## src/rtl/riscv_pkg.sv

```systemverilog
// Shared types for the CSR/system sideband pipeline: system-instruction class,
// writeback select, the per-stage payload struct and its bubble value.
package riscv_pkg;

  typedef enum logic [2:0] {
    NO_SYS      = 3'd0,
    SYS_ECALL   = 3'd1,
    SYS_EBREAK  = 3'd2,
    SYS_MRET    = 3'd3,
    SYS_WFI     = 3'd4,
    SYS_FENCE_I = 3'd5
  } exc_t;

  typedef enum logic [1:0] {
    RESULT_ALU = 2'd0,
    RESULT_MEM = 2'd1,
    RESULT_PC4 = 2'd2,
    RESULT_CSR = 2'd3
  } result_src_e;

  localparam logic [31:0] NOP_WORD = 32'h0000_0013;

  typedef struct packed {
    logic        valid;
    logic [31:0] instr;
    logic        csr_read;
    logic        csr_write;
    exc_t        sys;
    result_src_e result_src;
  } csr_stage_t;

  localparam csr_stage_t CSR_STAGE_BUBBLE = '{
    valid:      1'b0,
    instr:      NOP_WORD,
    csr_read:   1'b0,
    csr_write:  1'b0,
    sys:        NO_SYS,
    result_src: RESULT_ALU
  };

  // Bubble with a caller-chosen NOP encoding (the top can override the word).
  function automatic csr_stage_t csr_bubble(input logic [31:0] nop);
    csr_stage_t b;
    b       = CSR_STAGE_BUBBLE;
    b.instr = nop;
    return b;
  endfunction

  function automatic logic csr_active(input csr_stage_t s);
    return s.valid & (s.csr_read | s.csr_write);
  endfunction

endpackage

```

## src/rtl/pipe_stage.sv

```systemverilog
// One generic pipeline register: flush beats stall, stall holds, bubble_i
// replaces the upstream payload with BUBBLE, otherwise d_i is loaded.
module pipe_stage #(
  parameter type T      = logic [31:0],
  parameter T    BUBBLE = T'('0)
) (
  input  logic clk_i,
  input  logic rst_i,
  input  logic stall_i,
  input  logic flush_i,
  input  logic bubble_i,
  input  T     d_i,
  output T     q_o
);

  T q_q;
  T q_d;

  always_comb begin
    q_d = q_q;
    if (flush_i) begin
      q_d = BUBBLE;
    end else if (!stall_i) begin
      q_d = bubble_i ? BUBBLE : d_i;
    end
  end

  always_ff @(posedge clk_i or posedge rst_i) begin
    if (rst_i) begin
      q_q <= BUBBLE;
    end else begin
      q_q <= q_d;
    end
  end

  assign q_o = q_q;

endmodule

```

## src/rtl/csr_sys_pipe.sv

```systemverilog
// Decode-to-writeback register chain for instruction words and CSR/system
// sideband. Optional CSR_SYS_PIPE_PERF_EN adds retired/bubble counters.
module csr_sys_pipe
  import riscv_pkg::*;
#(
  parameter int          NSTAGES      = 3,
  parameter int          XLEN         = 32,
  parameter int          CSR_RD_STAGE = 1,
  parameter logic [31:0] NOP_INSTR    = 32'h0000_0013
) (
  input  logic                               clk_i,
  input  logic                               rst_i,
  input  logic                               valid_i,
  input  logic [31:0]                        instr_i,
  input  logic                               csr_read_i,
  input  logic                               csr_write_i,
  input  exc_t                               sys_instr_i,
  input  result_src_e                        result_src_i,
  input  logic [NSTAGES-1:0]                 stall_i,
  input  logic [NSTAGES-1:0]                 flush_i,
  input  logic [XLEN-1:0]                    csr_rdata_i,
  output logic [NSTAGES-1:0]                 valid_o,
  output logic [NSTAGES-1:0]                 csr_read_o,
  output logic [NSTAGES-1:0]                 csr_write_o,
  output logic [NSTAGES-1:0][31:0]           instr_o,
  output exc_t [NSTAGES-1:0]                 sys_instr_o,
  output result_src_e [NSTAGES-1:0]          result_src_o,
  output logic [XLEN-1:0]                    csr_rdata_o,
  output logic [$clog2(NSTAGES+1)-1:0]       csr_inflight_o
`ifdef CSR_SYS_PIPE_PERF_EN
  ,
  output logic [63:0]                        retired_o,
  output logic [63:0]                        bubbles_o
`endif
);

  localparam int              NCSR   = NSTAGES - 1 - CSR_RD_STAGE;
  localparam int              CW     = $clog2(NSTAGES + 1);
  localparam logic [CW-1:0]   CNT_ONE = CW'(1);
  localparam csr_stage_t      BUBBLE = csr_bubble(NOP_INSTR);

  csr_stage_t         in_stage;
  csr_stage_t         stage_d [NSTAGES];
  csr_stage_t         stage_q [NSTAGES];
  logic [NSTAGES-1:0] ins_bubble;

  assign in_stage = '{
    valid:      1'b1,
    instr:      instr_i,
    csr_read:   csr_read_i,
    csr_write:  csr_write_i,
    sys:        sys_instr_i,
    result_src: result_src_i
  };

  // A held upstream stage (or an idle decode) feeds a bubble downstream so
  // nothing is duplicated while the stalled stage keeps its copy.
  genvar gi;
  generate
    for (gi = 0; gi < NSTAGES; gi++) begin : g_stage
      if (gi == 0) begin : g_head
        assign stage_d[gi]    = in_stage;
        assign ins_bubble[gi] = ~valid_i;
      end else begin : g_body
        assign stage_d[gi]    = stage_q[gi-1];
        assign ins_bubble[gi] = stall_i[gi-1];
      end

      pipe_stage #(
        .T      (csr_stage_t),
        .BUBBLE (BUBBLE)
      ) u_stage (
        .clk_i    (clk_i),
        .rst_i    (rst_i),
        .stall_i  (stall_i[gi]),
        .flush_i  (flush_i[gi]),
        .bubble_i (ins_bubble[gi]),
        .d_i      (stage_d[gi]),
        .q_o      (stage_q[gi])
      );

      assign valid_o[gi]      = stage_q[gi].valid;
      assign instr_o[gi]      = stage_q[gi].instr;
      assign csr_read_o[gi]   = stage_q[gi].csr_read;
      assign csr_write_o[gi]  = stage_q[gi].csr_write;
      assign sys_instr_o[gi]  = stage_q[gi].sys;
      assign result_src_o[gi] = stage_q[gi].result_src;
    end
  endgenerate

  // CSR read data rides alongside stages CSR_RD_STAGE+1 .. NSTAGES-1.
  logic [XLEN-1:0] data_d [NCSR];
  logic [XLEN-1:0] data_q [NCSR];
  logic [NCSR-1:0] data_bubble;

  generate
    for (gi = 0; gi < NCSR; gi++) begin : g_csr_data
      if (gi == 0) begin : g_capture
        assign data_d[gi]      = csr_rdata_i;
        assign data_bubble[gi] = stall_i[CSR_RD_STAGE];
      end else begin : g_forward
        assign data_d[gi]      = data_q[gi-1];
        assign data_bubble[gi] = stall_i[CSR_RD_STAGE+gi];
      end

      pipe_stage #(
        .T      (logic [XLEN-1:0]),
        .BUBBLE ('0)
      ) u_data (
        .clk_i    (clk_i),
        .rst_i    (rst_i),
        .stall_i  (stall_i[CSR_RD_STAGE+1+gi]),
        .flush_i  (flush_i[CSR_RD_STAGE+1+gi]),
        .bubble_i (data_bubble[gi]),
        .d_i      (data_d[gi]),
        .q_o      (data_q[gi])
      );
    end
  endgenerate

  assign csr_rdata_o = data_q[NCSR-1];

  logic [CW-1:0] inflight_d;

  always_comb begin
    inflight_d = '0;
    for (int i = 0; i < NSTAGES; i++) begin
      if (csr_active(stage_q[i])) begin
        inflight_d = inflight_d + CNT_ONE;
      end
    end
  end

  assign csr_inflight_o = inflight_d;

`ifdef CSR_SYS_PIPE_PERF_EN
  logic [63:0] retired_q, retired_d;
  logic [63:0] bubbles_q, bubbles_d;

  always_comb begin
    retired_d = retired_q;
    bubbles_d = bubbles_q;
    if (stage_q[NSTAGES-1].valid && !stall_i[NSTAGES-1]) begin
      retired_d = retired_q + 64'd1;
    end
    if (!stage_q[NSTAGES-1].valid) begin
      bubbles_d = bubbles_q + 64'd1;
    end
  end

  always_ff @(posedge clk_i or posedge rst_i) begin
    if (rst_i) begin
      retired_q <= '0;
      bubbles_q <= '0;
    end else begin
      retired_q <= retired_d;
      bubbles_q <= bubbles_d;
    end
  end

  assign retired_o = retired_q;
  assign bubbles_o = bubbles_q;
`endif

endmodule
```

## config.mk

```make
export PLATFORM = ihp-sg13g2
export DESIGN_NAME = csr_sys_pipe
export DESIGN_NICKNAME = d
export VERILOG_FILES = /design/src/rtl/riscv_pkg.sv /design/src/rtl/pipe_stage.sv /design/src/rtl/csr_sys_pipe.sv
export SDC_FILE = /design/constraint.sdc
export NUM_CORES = 1
export LEC_CHECK = 0
export BUFFER_PORTS_ARGS = -buffer_cell sg13g2_buf_2
export CORE_ASPECT_RATIO = 1.5
export CORE_MARGIN = 20
export CORE_UTILIZATION = 54
export DETAILED_ROUTE_END_ITERATION = 7
export GPL_ROUTABILITY_DRIVEN = 1
export PLACE_DENSITY = 0.87
export SYNTH_ARGS = -nofsm -noshare
export SYNTH_HDL_FRONTEND = slang
export SYNTH_SLANG_ARGS = --single-unit
export TNS_END_PERCENT = 100
```

## constraint.sdc

```tcl
create_clock -name clk_i -period 7.8 [get_ports clk_i]
set_input_delay 0 -clock clk_i [delete_from_list [all_inputs] [get_ports clk_i]]
set_output_delay 0 -clock clk_i [all_outputs]
set_load 0.005 [all_outputs]
```

# After elaboration in Yosys (flattened, before gate mapping)
# Index checks and enable logic that the tools add are counted.
# W data, S select, Z words.
# classes
add_sub_neg	2
n_eq_ne	3
mux	15
bitwise_logic	6
# op_table
operator	count
$mux W40	9
$mux W32	3
$ne A2 B1 Y1 const B	3
$add A2 B1 Y2 const B	2
$mux W2	2
$and A1 B1 Y1	3
$or A1 B1 Y1	3
$mux W1	1
# totals
register_bits	152
in_bits	80

# Depth between registers and ports, before layout
# Gate-level depths: netlist of run 1.
# depth
depth_word	7
mapped_depth	5
mapped_depth_nobuf	3

# By module
# Synthesis of run 1 repeated with hierarchy kept, for this count alone.
# hier_totals
cells_unflattened	696
hier_area_um2	13468.3
# modules_own_cells
mod	n_inst	cells_per_inst	area_each_um2	seq_area_each_um2
pipe_stage (g_stage[0].u_stage ...)	3	181	3516.3	1959.6
pipe_stage (g_csr_data[0].u_data)	1	144	2828.6	1567.6
csr_sys_pipe	1	9	90.7	0.0

# Worst setup path after synthesis of run 1
# No wires, ideal clock.
# synth_path
path_type	flip-flop to output port
from	register g_stage[2].u_stage.q_q, in the netlist g_stage[2].u_stage.q_o[6]
to	output port csr_inflight_o[0]
arrival_ns	0.572
setup_slack_ns	7.228
stages_incl_launch_ff	4
n_path_buf	0
cell_sequence	dfrbpq_1 -> o21ai_1 -> xor2_1 -> xnor2_1
# synth_between
elab_chain_len	3
# synth_rtl
item	line_no	text
from (decl)	pipe_stage.sv:16	T q_q;
from (signal assigned)	pipe_stage.sv:32	q_q <= q_d;
$or A1 B1 Y1	riscv_pkg.sv:50	return s.valid & (s.csr_read | s.csr_write);
$and A1 B1 Y1	riscv_pkg.sv:50	
$mux W2	csr_sys_pipe.sv:128	if (csr_active(stage_q[i])) begin
to (decl)	csr_sys_pipe.sv:29	output logic [$clog2(NSTAGES+1)-1:0] csr_inflight_o
# No other way between the ends.

# Worst setup path in the final report of run 1
# layout_path
from	input port stall_i[2]
to	register g_stage[2].u_stage.q_q, in the netlist g_stage[2].u_stage.q_o[1]
# layout_between
elab_chain_len	1
# layout_rtl
item	line_no	text
from (decl)	csr_sys_pipe.sv:19	input logic [NSTAGES-1:0] stall_i,
$ne A2 B1 Y1 (no source line)	--	
# No other way between the ends.
# A chain may end at the register's enable or synchronous reset.

==> impl_metrics.py, run 1 <==
metrics = {
    "clock_network": {
        "path_clk_slew_ns": 0.03,
        "clock_sinks": 152,
        "cts_tree": "done",
        "h-tree-depth": 5,
        "clkLatencyLatePin_ns": 0.36,
        "postCtsSetupBuffers": 0,
        "cts.path.max_buffers": 3,
        "root_buffer": "buf_8",
        "cts_made_buffers": 49,
    },
    "flow_run": {
        "maxCapViolCount": 0,
    },
    "routing": {
        "drtPass1Iterations": 4,
        "wl_per_cell_um": 32.61,
        "antenna_left": 0,
        "drc": 0,
        "drt_wl_total_um": 31270,
        "drt_iter0_markers": 467,
        "num_vias": 5808,
        "vias_per_cell": 6.056,
    },
    "worst_hold_path": {
        "whs_endpoint": "g_stage[1].u_stage.q_o[19]",
        "min-delay-start": "stall_i[0]",
        "hold_depth": 5,
        "hp-class": "in -> reg",
    },
    "setup_path": {
        "cp_common_cell": "buf_1",
        "ff2ff_path_depth": 3,
        "critPathKind": "in -> reg",
        "cp.required_ns": 8.05,
        "critPathCaptureType": "flip-flop",
        "critPathMaxStageDelay_ns": 0.34,
        "critPathArrivalTime_ns": 2.03,
        "crit_slowest_cell": "dlygate4sd3_1",
        "start_kind": "input pin",
        "worstReg2RegStart": "g_stage[0].u_stage.q_o[16]",
        "cp_max_fo": 8,
        "r2r-end": "g_stage[0].u_stage.q_o[16]",
        "crit_path_cell_trace": "dlygate4sd3_1, buf_2, nor2b_1, buf_1, buf_1, buf_1, buf_1, buf_1, a22oi_1, inv_1",
        "reg2reg_slack_ns": 6.93,
    },
    "sta": {
        "rsz0062_at_grt": "false",
        "finalSetupTns_ns": 0,
        "tightest_slew_ns": 0.3604,
        "slew-limit-headroom_pct": 85.63,
        "setup_viol": 0,
        "fin_hold_ws_ns": 0.07028,
        "finalCritPeriodShare_pct": 22.87,
        "maxSlewViolCount": 0,
        "period_minus_slack_ns": 1.784,
        "final.setup.worst_slack_ns": 6.016,
        "drv_fanout": 1,
        "max_freq_ghz": 0.5607,
        "hold_viol": 0,
        "skew_ns": 0.005750,
    },
    "die": {
        "fp.dieH_um": 213.8,
        "die_area_um2": 33310,
        "core-area_um2": 19680,
        "die_x_um": 155.8,
        "pin_count": 234,
        "fp-row-count": 45,
        "start_util_pct": 55.24,
        "num_tap_cells": 0,
    },
    "finish": {
        "num-fill-cells": 600,
        "seqCellArea_um2": 7446,
        "drive_gt1_share_pct": 29.61,
        "final_nets": 1033,
        "area_delta_synth_final_pct": 46.22,
        "antenna_cells": 0,
        "final_cells": 959,
        "multi_input_area_um2": 2027,
    },
    "logic_synthesis": {
        "yosysTopAreaCell": "dfrbpq_1",
        "synth-seq-cells": 152,
        "syn_nets": 630,
        "yosysWarningCount": 1,
        "synth_area_leaders": "dfrbpq_1, a22oi_1, inv_1, o21ai_1, buf_8",
        "synth_cells": 550,
        "yosysTopAreaCellShare_pct": 68.53,
        "syn_area_um2": 10870,
        "yosysSeqAreaShare_pct": 68.53,
        "syn_area_per_cell_um2": 19.76,
        "ys_types": 17,
    },
    "grt": {
        "grt_max_degree": 17,
        "grt_usage_pct": 12.53,
        "grt_pass1_wl_um": 45760,
        "grt_overflow": 0,
        "grt_pass1_vias": 5662,
        "antenna_found_initial": 0,
    },
    "run_status": {
        "violations": "max-fanout violations",
        "outcome": "complete, but fails checks",
    },
    "placement": {
        "gp_congestion": 0.5817,
        "numPortBuffers": 233,
        "place_worst_setup_slack_ns": 6.074,
        "place_hpwl_um": 20520,
        "placed_cells_incl_taps": 815,
    },
    "pwr": {
        "cellLeakagePower_nw": 413.2,
        "cellPowerDensity_nw_per_um2": 129.5,
        "ir_drop_mv": 1.866,
    },
}
per-stage QoR:
step           area [um2]  utilization (%)  total power [mW]
5_1_grt             15890            80.77             2.104
4_1_cts             15890            80.77             2.054
3_5_place_dp        12930            65.69             1.160
6_report            15890            80.77             2.059
2_1_floorplan       10870                -             1.131
3_3_place_gp        12930            65.69             1.157
cells by family after synthesis:
family / after synthesis / synth area share, %
DFF: 152 / 68.53
and+or+nand+nor: 47 / 3.340
AOI/OAI and AO/OA: 157 / 15.01
xor gates and xnor gates: 2 / 0.2672
buffers and inverters: 192 / 12.86
flip-flops by register name, indices dropped and copies added, names as in the netlist:
signal and count:
g_stage.u_stage.q_o 120, g_csr_data.u_data.q_o 32
Yosys cell counts:
cell and count:
buf_2 13, dfrbpq_1 152, nor2b_1 3, xor2_1 1, nor3_2 1, buf_4 3
nor3_1 1, buf_8 15, nand2_1 40, a21o_1 2, xnor2_1 1, a22oi_1 112
inv_1 158, o21ai_1 43, buf_1 3, nor2_2 1, and2_1 1
worst max-delay path by stage:
stage / endpoint / depth (start not counted) / slack, ns / start
2_1_floorplan: g_csr_data[0].u_data.q_o[0] / 1 / 5.00 / rst_i
3_3_place_gp: g_stage[2].u_stage.q_o[27] / 9 / 6.17 / rst_i
3_5_place_dp: g_csr_data[0].u_data.q_o[20] / 9 / 6.07 / rst_i
4_1_cts: g_stage[1].u_stage.q_o[35] / 10 / 6.07 / rst_i
5_1_grt: g_stage[2].u_stage.q_o[1] / 10 / 5.88 / stall_i[2]
6_report: g_stage[2].u_stage.q_o[1] / 10 / 6.02 / stall_i[2]
area by class of cell:
class,instances,share of cell area (%)
Sequential cell,152,46.85
Timing Repair Buffer,386,25.25
Multi-Input combinational cell,206,12.75
Clock buffer,49,9.464
Inverter,158,5.411
Clock inverter,8,0.2740
worst max-delay path, delay by kind of cell:
family	cells	cell delay, ns
buffers and inverters	8	1.58
AND/OR/NAND/NOR	1	0.28
AO/OA/AOI/OAI	1	0.17
metal layers:
metal | share of wire (%) | vias to the layer above | GRT usage [%] | routed length [um]
Metal2 | 56 | 2771 | 36.05 | 17460
Metal3 | 36 | 301 | 15.35 | 11400
Metal1 | - | 2728 | - | -
Metal4 | 7.6 | 8 | 1.364 | 2387
Metal5 | 0.074 | - | 0 | 23
power breakdown:
group	internal [mW]	switching, mW	total [mW]
sequential	1.08	0.00860	1.08
clock	0.610	0.266	0.876
combinational	0.0502	0.0474	0.0977
total	1.74	0.322	2.06
cells in the final DEF (no fill, tap or decap):
cell	instances
a21o_1	2
a22oi_1	112
and2_1	1
buf_1	66
buf_16	16
buf_2	233
buf_8	33
dfrbpq_1	152
dlygate4sd3_1	87
inv_1	166
nand2_1	40
nor2_2	1
nor2b_1	3
nor3_1	1
nor3_2	1
o21ai_1	43
xnor2_1	1
xor2_1	1
what timing repair did:
item / in CTS / in global routing
endpoints found under the hold margin: 83 / 0
hold buffers: 87 / 0
resized for setup: 0 / 0
Note: power is estimated with default switching activity, not from simulation.
==> run 2: changes to the inputs <==
--- a/config.mk
+++ b/config.mk
@@ -8,10 +8,10 @@
 export BUFFER_PORTS_ARGS = -buffer_cell sg13g2_buf_2
 export CORE_ASPECT_RATIO = 1.5
 export CORE_MARGIN = 20
-export CORE_UTILIZATION = 54
+export CORE_UTILIZATION = 45
 export DETAILED_ROUTE_END_ITERATION = 7
 export GPL_ROUTABILITY_DRIVEN = 1
-export PLACE_DENSITY = 0.87
+export PLACE_DENSITY = 0.77
 export SYNTH_ARGS = -nofsm -noshare
 export SYNTH_HDL_FRONTEND = slang
 export SYNTH_SLANG_ARGS = --single-unit
==> constraint.sdc (replaced) <==
create_clock -name clk_i -period 1.5 [get_ports clk_i]
set_input_delay 0 -clock clk_i [delete_from_list [all_inputs] [get_ports clk_i]]
set_output_delay 0 -clock clk_i [all_outputs]
set_load 0.005 [all_outputs]
==> run 2 against run 1 <==
  * The flow still finishes with violations (max-fanout violations)
  * Clock skew up 0.0018 ns
  * Critical path type is now reg -> out
  * Highest routed layer is now Metal4
  * First-iteration DRC count shrank 40%
  * Critical path depth is 6 lower
==> impl_metrics.py, run 2 (synthesis gave the netlist of run 1 again) <==
metrics = {
    "placement": {
        "gp_congestion": 0.5822,
        "place_hpwl_um": 20450,
        "numPortBuffers": 233,
    },
    "grt": {
        "grt_pass1_vias": 5517,
        "metal3_usage_pct": 14.55,
        "antenna_found_initial": 0,
        "grt_pass1_wl_um": 42950,
        "grt_usage_pct": 10.08,
        "gr-max-usage-layer": "Metal2",
        "use_metal2_pct": 27.07,
        "grt_overflow": 0,
        "grt_max_degree": 17,
        "grt_util_metal4_pct": 0.4182,
    },
    "clock_network": {
        "postCtsSetupBuffers": 0,
        "cts.path.max_buffers": 3,
        "cts_resized": 0,
        "cts.hold.buffers_added": 81,
        "path_clk_slew_ns": 0.03,
        "cts_tree": "done",
        "clock_sinks": 152,
        "root_buffer": "buf_8",
        "cts_made_buffers": 49,
        "h-tree-depth": 5,
        "clkLatencyLatePin_ns": 0.36,
    },
    "die": {
        "core-area_um2": 23470,
        "fp-row-count": 49,
        "num_tap_cells": 0,
        "fp.dieH_um": 230.4,
        "die_area_um2": 38450,
        "pin_count": 234,
        "die_x_um": 166.9,
        "start_util_pct": 46.31,
    },
    "sta": {
        "finalCritPeriodShare_pct": 75.86,
        "hold_viol": 0,
        "drv_fanout": 1,
        "slew-limit-headroom_pct": 88.95,
        "rsz0062_at_grt": "false",
        "maxSlewViolCount": 0,
        "max_freq_ghz": 0.8788,
        "tightest_slew_ns": 0.2771,
        "finalSetupTns_ns": 0,
        "skew_ns": 0.007562,
        "period_minus_slack_ns": 1.138,
        "setup_viol": 0,
    },
    "pwr": {
        "cellLeakagePower_nw": 630.1,
        "ir_drop_mv": 36.32,
        "cellPowerDensity_nw_per_um2": 671.2,
        "finalPower_mw": 10.71,
    },
    "worst_hold_path": {
        "hold_depth": 5,
        "whs_endpoint": "g_stage[2].u_stage.q_o[26]",
        "min-delay-start": "flush_i[2]",
        "hp-class": "in -> reg",
    },
    "routing": {
        "drt_wl_total_um": 29220,
        "dr_wl_metal4_um": 1058,
        "antenna_left": 0,
        "wl_per_cell_um": 30.22,
        "drtPass1Iterations": 4,
        "vias_per_cell": 5.608,
        "drt_iter0_markers": 280,
        "drc": 0,
        "wl_metal3_um": 12320,
        "num_vias": 5423,
        "wl_metal2_um": 15840,
    },
    "finish": {
        "final_nets": 1041,
        "utilization_pct": 67.95,
        "largest_reg_flops": 120,
        "area_delta_synth_final_pct": 46.72,
        "antenna_cells": 0,
        "layout_commonest_cell": "buf_2",
        "drive_gt1_share_pct": 30.82,
        "layout_common_cells": "buf_2, inv_1, dfrbpq_1",
    },
    "setup_path": {
        "start_kind": "flip-flop",
        "cp_top_family": "XOR/XNOR gates",
        "critPathCaptureType": "primary output",
        "critPathBufInv": 1,
        "crit_slowest_cell": "dfrbpq_1",
        "r2r-end": "g_stage[0].u_stage.q_o[18]",
        "critPathKind": "reg -> out",
        "critPathMaxStageDelay_ns": 0.19,
        "cp.required_ns": 1.50,
        "reg2reg_slack_ns": 0.68,
        "crit_path_cell_trace": "o21ai_1, xor2_1, xnor2_1, buf_2",
        "ff2ff_path_depth": 3,
        "critPathArrivalTime_ns": 1.14,
        "cp_max_fo": 3,
        "worstReg2RegStart": "g_stage[0].u_stage.q_o[18]",
    },
    "run_status": {
        "violations": "max-fanout violations",
        "outcome": "complete, but fails checks",
    },
    "flow_run": {
        "maxCapViolCount": 0,
    },
}
==> run 2: area by class of cell <==
| type | count | area, um2 |
|---|---|---|
| multi-input combinational | 206 | 2027 |
| clock inverter | 8 | 43.55 |
| clock buffer | 49 | 1504 |
| fill | 986 | 7523 |
| inverter | 158 | 865.5 |
| timing repair buffer | 394 | 4062 |
| sequential | 152 | 7446 |
==> run 2: metal layers <==
metal	part of all wire, %	vias up
Metal1	-	2741
Metal4	3.6	0
Metal5	0	-
Metal2	54	2532
Metal3	42	150
==> run 2: power breakdown <==
group / internal, mW / switching (mW)
combinational: 0.265 / 0.243
sequential: 5.60 / 0.0409
clock: 3.17 / 1.39
==> run 2: worst register-to-register path, stage by stage (launching register included) <==
cell and delay, ns:
dfrbpq_1 0.20, nand2_1 0.06, o21ai_1 0.05, dlygate4sd3_1 0.40
==> run 2: how the worst max path moves through the flow <==
stage	from	to	slack [ns]	cells past startpoint
3_5_place_dp	stall_i[1]	g_csr_data[0].u_data.q_o[5]	0.49	7
5_1_grt	g_stage[0].u_stage.q_o[6]	csr_inflight_o[0]	0.24	4
6_report	g_stage[2].u_stage.q_o[6]	csr_inflight_o[0]	0.36	4
3_3_place_gp	stall_i[1]	g_csr_data[0].u_data.q_o[23]	0.52	7
4_1_cts	g_stage[0].u_stage.q_o[6]	csr_inflight_o[0]	0.34	4
2_1_floorplan	rst_i	g_csr_data[0].u_data.q_o[0]	0.63	1
==> run 2: per-stage QoR <==
| step | worst slack, ns | cell area, um2 | hold slack [ns] | std cells |
|---|---|---|---|---|
| finish | 0.3621 | 15950 | 0.006914 | 967 |
| global route | 0.2403 | 15950 | 0.009958 | 967 |
| CTS | 0.3379 | 15950 | 0.007272 | 967 |
| detailed placement | 0.4934 | 13080 | 0.1617 | 829 |
| global placement | 0.5153 | 13080 | 0.1617 | 829 |
| floorplan | 0.6290 | 10880 | 0.08138 | 550 |
==> run 3: changes to the inputs <==
--- a/config.mk
+++ b/config.mk
@@ -5,13 +5,14 @@
 export SDC_FILE = /design/constraint.sdc
 export NUM_CORES = 1
 export LEC_CHECK = 0
+export ABC_AREA = 1
 export BUFFER_PORTS_ARGS = -buffer_cell sg13g2_buf_2
 export CORE_ASPECT_RATIO = 1.5
 export CORE_MARGIN = 20
-export CORE_UTILIZATION = 45
+export CORE_UTILIZATION = 51
 export DETAILED_ROUTE_END_ITERATION = 7
 export GPL_ROUTABILITY_DRIVEN = 1
-export PLACE_DENSITY = 0.77
+export PLACE_DENSITY = 0.81
 export SYNTH_ARGS = -nofsm -noshare
 export SYNTH_HDL_FRONTEND = slang
 export SYNTH_SLANG_ARGS = --single-unit
==> constraint.sdc (replaced) <==
create_clock -name clk_i -period 1.15 [get_ports clk_i]
set_input_delay 0 -clock clk_i [delete_from_list [all_inputs] [get_ports clk_i]]
set_output_delay 0 -clock clk_i [all_outputs]
set_load 0.005 [all_outputs]
==> run 3 against run 2 <==
  * The run ends with max-fanout violations, negative setup slack unresolved
  * Total power rose by 32%
  * First-iteration DRC count rose by 50%
  * Highest routed layer unchanged
  * Setup slack got worse by 0.38 ns
  * Largest power group unchanged
  * Sequential cell count did not move
  * Combinational power rose by 58%
  * Hold slack improved by 0.011 ns
  * Clock power rose by 31%
==> impl_metrics.py, run 3 <==
metrics = {
    "grt": {
        "grt_pass1_wl_um": 48970,
        "grt_overflow": 0,
        "grt_pass1_vias": 6418,
        "grt_usage_pct": 11.78,
        "grt_max_degree": 17,
        "antenna_found_initial": 0,
    },
    "routing": {
        "drtPass1Iterations": 4,
        "wl_metal2_um": 18080,
        "drt_wl_total_um": 33630,
        "vias_per_cell": 5.742,
        "num_vias": 6443,
        "drc": 0,
        "dr_wl_metal4_um": 1527,
        "drt_iter0_markers": 421,
        "wl_per_cell_um": 29.97,
        "antenna_left": 0,
        "wl_metal3_um": 14020,
    },
    "logic_synthesis": {
        "syn_nets": 760,
        "ys_types": 14,
        "syn_area_um2": 11930,
        "yosysWarningCount": 1,
        "yosysTopAreaCell": "dfrbpq_1",
        "synth_ff_type": "dfrbpq_1",
        "yosysTopAreaCellShare_pct": 62.42,
        "synth_cells": 680,
        "yosys-top-cells-count": "inv_1, o21ai_1, dfrbpq_1",
        "yosysSeqAreaShare_pct": 62.42,
        "synth-seq-cells": 152,
        "synth_area_leaders": "dfrbpq_1, o21ai_1, nand3_1, inv_1, buf_8",
        "yosysMostFrequentCell": "inv_1",
        "syn_area_per_cell_um2": 17.54,
    },
    "worst_hold_path": {
        "hp-class": "in -> reg",
        "min-delay-start": "stall_i[2]",
        "hold_depth": 5,
        "whs_endpoint": "g_stage[2].u_stage.q_o[23]",
    },
    "sta": {
        "max_freq_ghz": 0.8581,
        "slew-limit-headroom_pct": 89.32,
        "drv_fanout": 1,
        "period_minus_slack_ns": 1.165,
        "finalCritPeriodShare_pct": 101.3,
        "skew_ns": 0.005333,
        "setup_viol": 1,
        "hold_viol": 0,
        "final.setup.worst_slack_ns": -0.01532,
        "tightest_slew_ns": 0.2677,
        "maxSlewViolCount": 0,
    },
    "die": {
        "fp.dieH_um": 227.3,
        "die_x_um": 164.9,
        "fp-row-count": 48,
        "num_tap_cells": 0,
        "core-area_um2": 22560,
        "die_area_um2": 37480,
        "pin_count": 234,
        "start_util_pct": 52.89,
    },
    "setup_path": {
        "crit_slowest_cell": "dlygate4sd3_1",
        "critPathArrivalTime_ns": 1.40,
        "cp.required_ns": 1.38,
        "reg2reg_slack_ns": 0.27,
        "worstReg2RegStart": "g_stage[0].u_stage.q_o[22]",
        "critPathCaptureType": "flip-flop",
        "startpoint": "flush_i[2]",
        "crit_path_cell_trace": "dlygate4sd3_1, buf_2, nor2_2, buf_8, nand3_1, dlygate4sd3_1, o21ai_1",
        "start_kind": "input pin",
        "critPathKind": "in -> reg",
        "critPathMaxStageDelay_ns": 0.40,
        "cp_top_family": "buffers and inverters",
        "r2r-end": "g_stage[0].u_stage.q_o[22]",
        "cp_max_fo": 8,
        "critPathBufInv": 4,
        "cp_common_cell": "dlygate4sd3_1",
        "ff2ff_path_depth": 3,
    },
    "placement": {
        "gp_congestion": 0.5884,
        "numPortBuffers": 233,
        "place_hpwl_um": 21730,
        "placed_cells_incl_taps": 966,
    },
    "finish": {
        "antenna_cells": 0,
        "final_cells": 1122,
        "layout_commonest_cell": "buf_2",
        "drive_gt1_share_pct": 27.99,
        "largest_reg_flops": 120,
        "area_delta_synth_final_pct": 45.26,
        "final_nets": 1196,
        "utilization_pct": 76.83,
        "layout_common_cells": "buf_2, inv_1, o21ai_1",
    },
    "run_status": {
        "violations": "max-fanout violations, negative setup slack",
        "outcome": "complete, but fails checks",
    },
    "pwr": {
        "clkPwrFrac_pct": 42.2,
        "ir_drop_mv": 21.37,
        "combinationalPowerShare_pct": 5.7,
        "switching_share_pct": 16.13,
        "pwr-share-seq_pct": 52.1,
        "cellLeakagePower_nw": 501.9,
        "cellPowerDensity_nw_per_um2": 815.1,
        "p_sw_mw": 2.278,
        "p_int_mw": 11.85,
    },
    "clock_network": {
        "h-tree-depth": 5,
        "cts.path.max_buffers": 3,
        "root_buffer": "buf_8",
        "cts_made_buffers": 49,
        "cts_tree": "done",
        "path_clk_slew_ns": 0.02,
        "clock_sinks": 152,
        "clkLatencyLatePin_ns": 0.36,
    },
    "flow_run": {
        "maxCapViolCount": 0,
    },
}
## run 3: worst max path at each step
| stage | to | depth (start not counted) | slack [ns] |
|---|---|---|---|
| floorplan | g_csr_data[0].u_data.q_o[0] | 1 | 0.28 |
| global placement | g_csr_data[0].u_data.q_o[8] | 6 | 0.29 |
| detailed placement | g_stage[2].u_stage.q_o[17] | 6 | 0.23 |
| CTS | g_stage[0].u_stage.q_o[20] | 8 | 0.03 |
| global route | g_csr_data[0].u_data.q_o[22] | 7 | -0.08 |
| finish | g_csr_data[0].u_data.q_o[22] | 7 | -0.02 |
## run 3: cells by family (layout without fill, tap and decap cells)
kind of cell / after synthesis / count (layout) / share of synthesized area [%]
AOI/OAI and AO/OA: 154 / 154 / 11.71
and+or+nand+nor: 171 / 171 / 12.29
buffers and inverters: 203 / 645 / 13.58
DFF: 152 / 152 / 62.42
## run 3: power by group through the flow
| stage | clock, mW | sequential, mW | combinational, mW |
|---|---|---|---|
| 2_1_floorplan | 0 | 7.40 | 0.307 |
| 3_3_place_gp | 0 | 7.41 | 0.563 |
| 3_5_place_dp | 0 | 7.41 | 0.574 |
| 4_1_cts | 5.96 | 7.35 | 0.766 |
| 5_1_grt | 6.22 | 7.36 | 0.872 |
| 6_report | 5.96 | 7.36 | 0.805 |
## run 3: layout make-up
| cell class | instances | area, um2 |
|---|---|---|
| clock buffers | 49 | 1504 |
| clock inverters | 8 | 43.55 |
| fillers | 833 | 5227 |
| inverters | 158 | 878.2 |
| multi-input cells | 325 | 2867 |
| flip-flops and latches | 152 | 7452 |
| repair buffers | 430 | 4585 |
## run 3: stage by stage
step / hold slack, ns / setup slack (ns) / cell area [um2] / setup TNS [ns] / total power [mW]
global route: 0.01650 / -0.08144 / 17330 / -0.1838 / 14.45
CTS: 0.0006050 / 0.02689 / 17260 / 0 / 14.08
detailed placement: 0.1429 / 0.2254 / 14160 / 0 / 7.984
finish: 0.01755 / -0.01532 / 17330 / -0.01532 / 14.12
global placement: 0.1415 / 0.2877 / 14160 / 0 / 7.968
floorplan: 0.08115 / 0.2790 / 11940 / 0 / 7.709
## run 3: worst reg2reg max path, stage delays in order, from the launching register on
cell and delay (ns):
dfrbpq_1 0.21, nand2_1 0.09, o21ai_1 0.07, dlygate4sd3_1 0.39
## run 3: repair_timing
action | CTS | global route
setup buffers | 0 | 1
resized for setup | 0 | 5
setup endpoints to repair | 0 | 4
endpoints found under the hold margin | 87 | 2
hold buffers | 95 | 3
## run 3: per-layer routing
metal,vias to the layer above,track usage (%),share of wire [%]
Metal1,3173,-,-
Metal4,0,0.1311,4.5
Metal5,-,0,0
Metal2,3054,30.93,54
Metal3,216,17.41,42
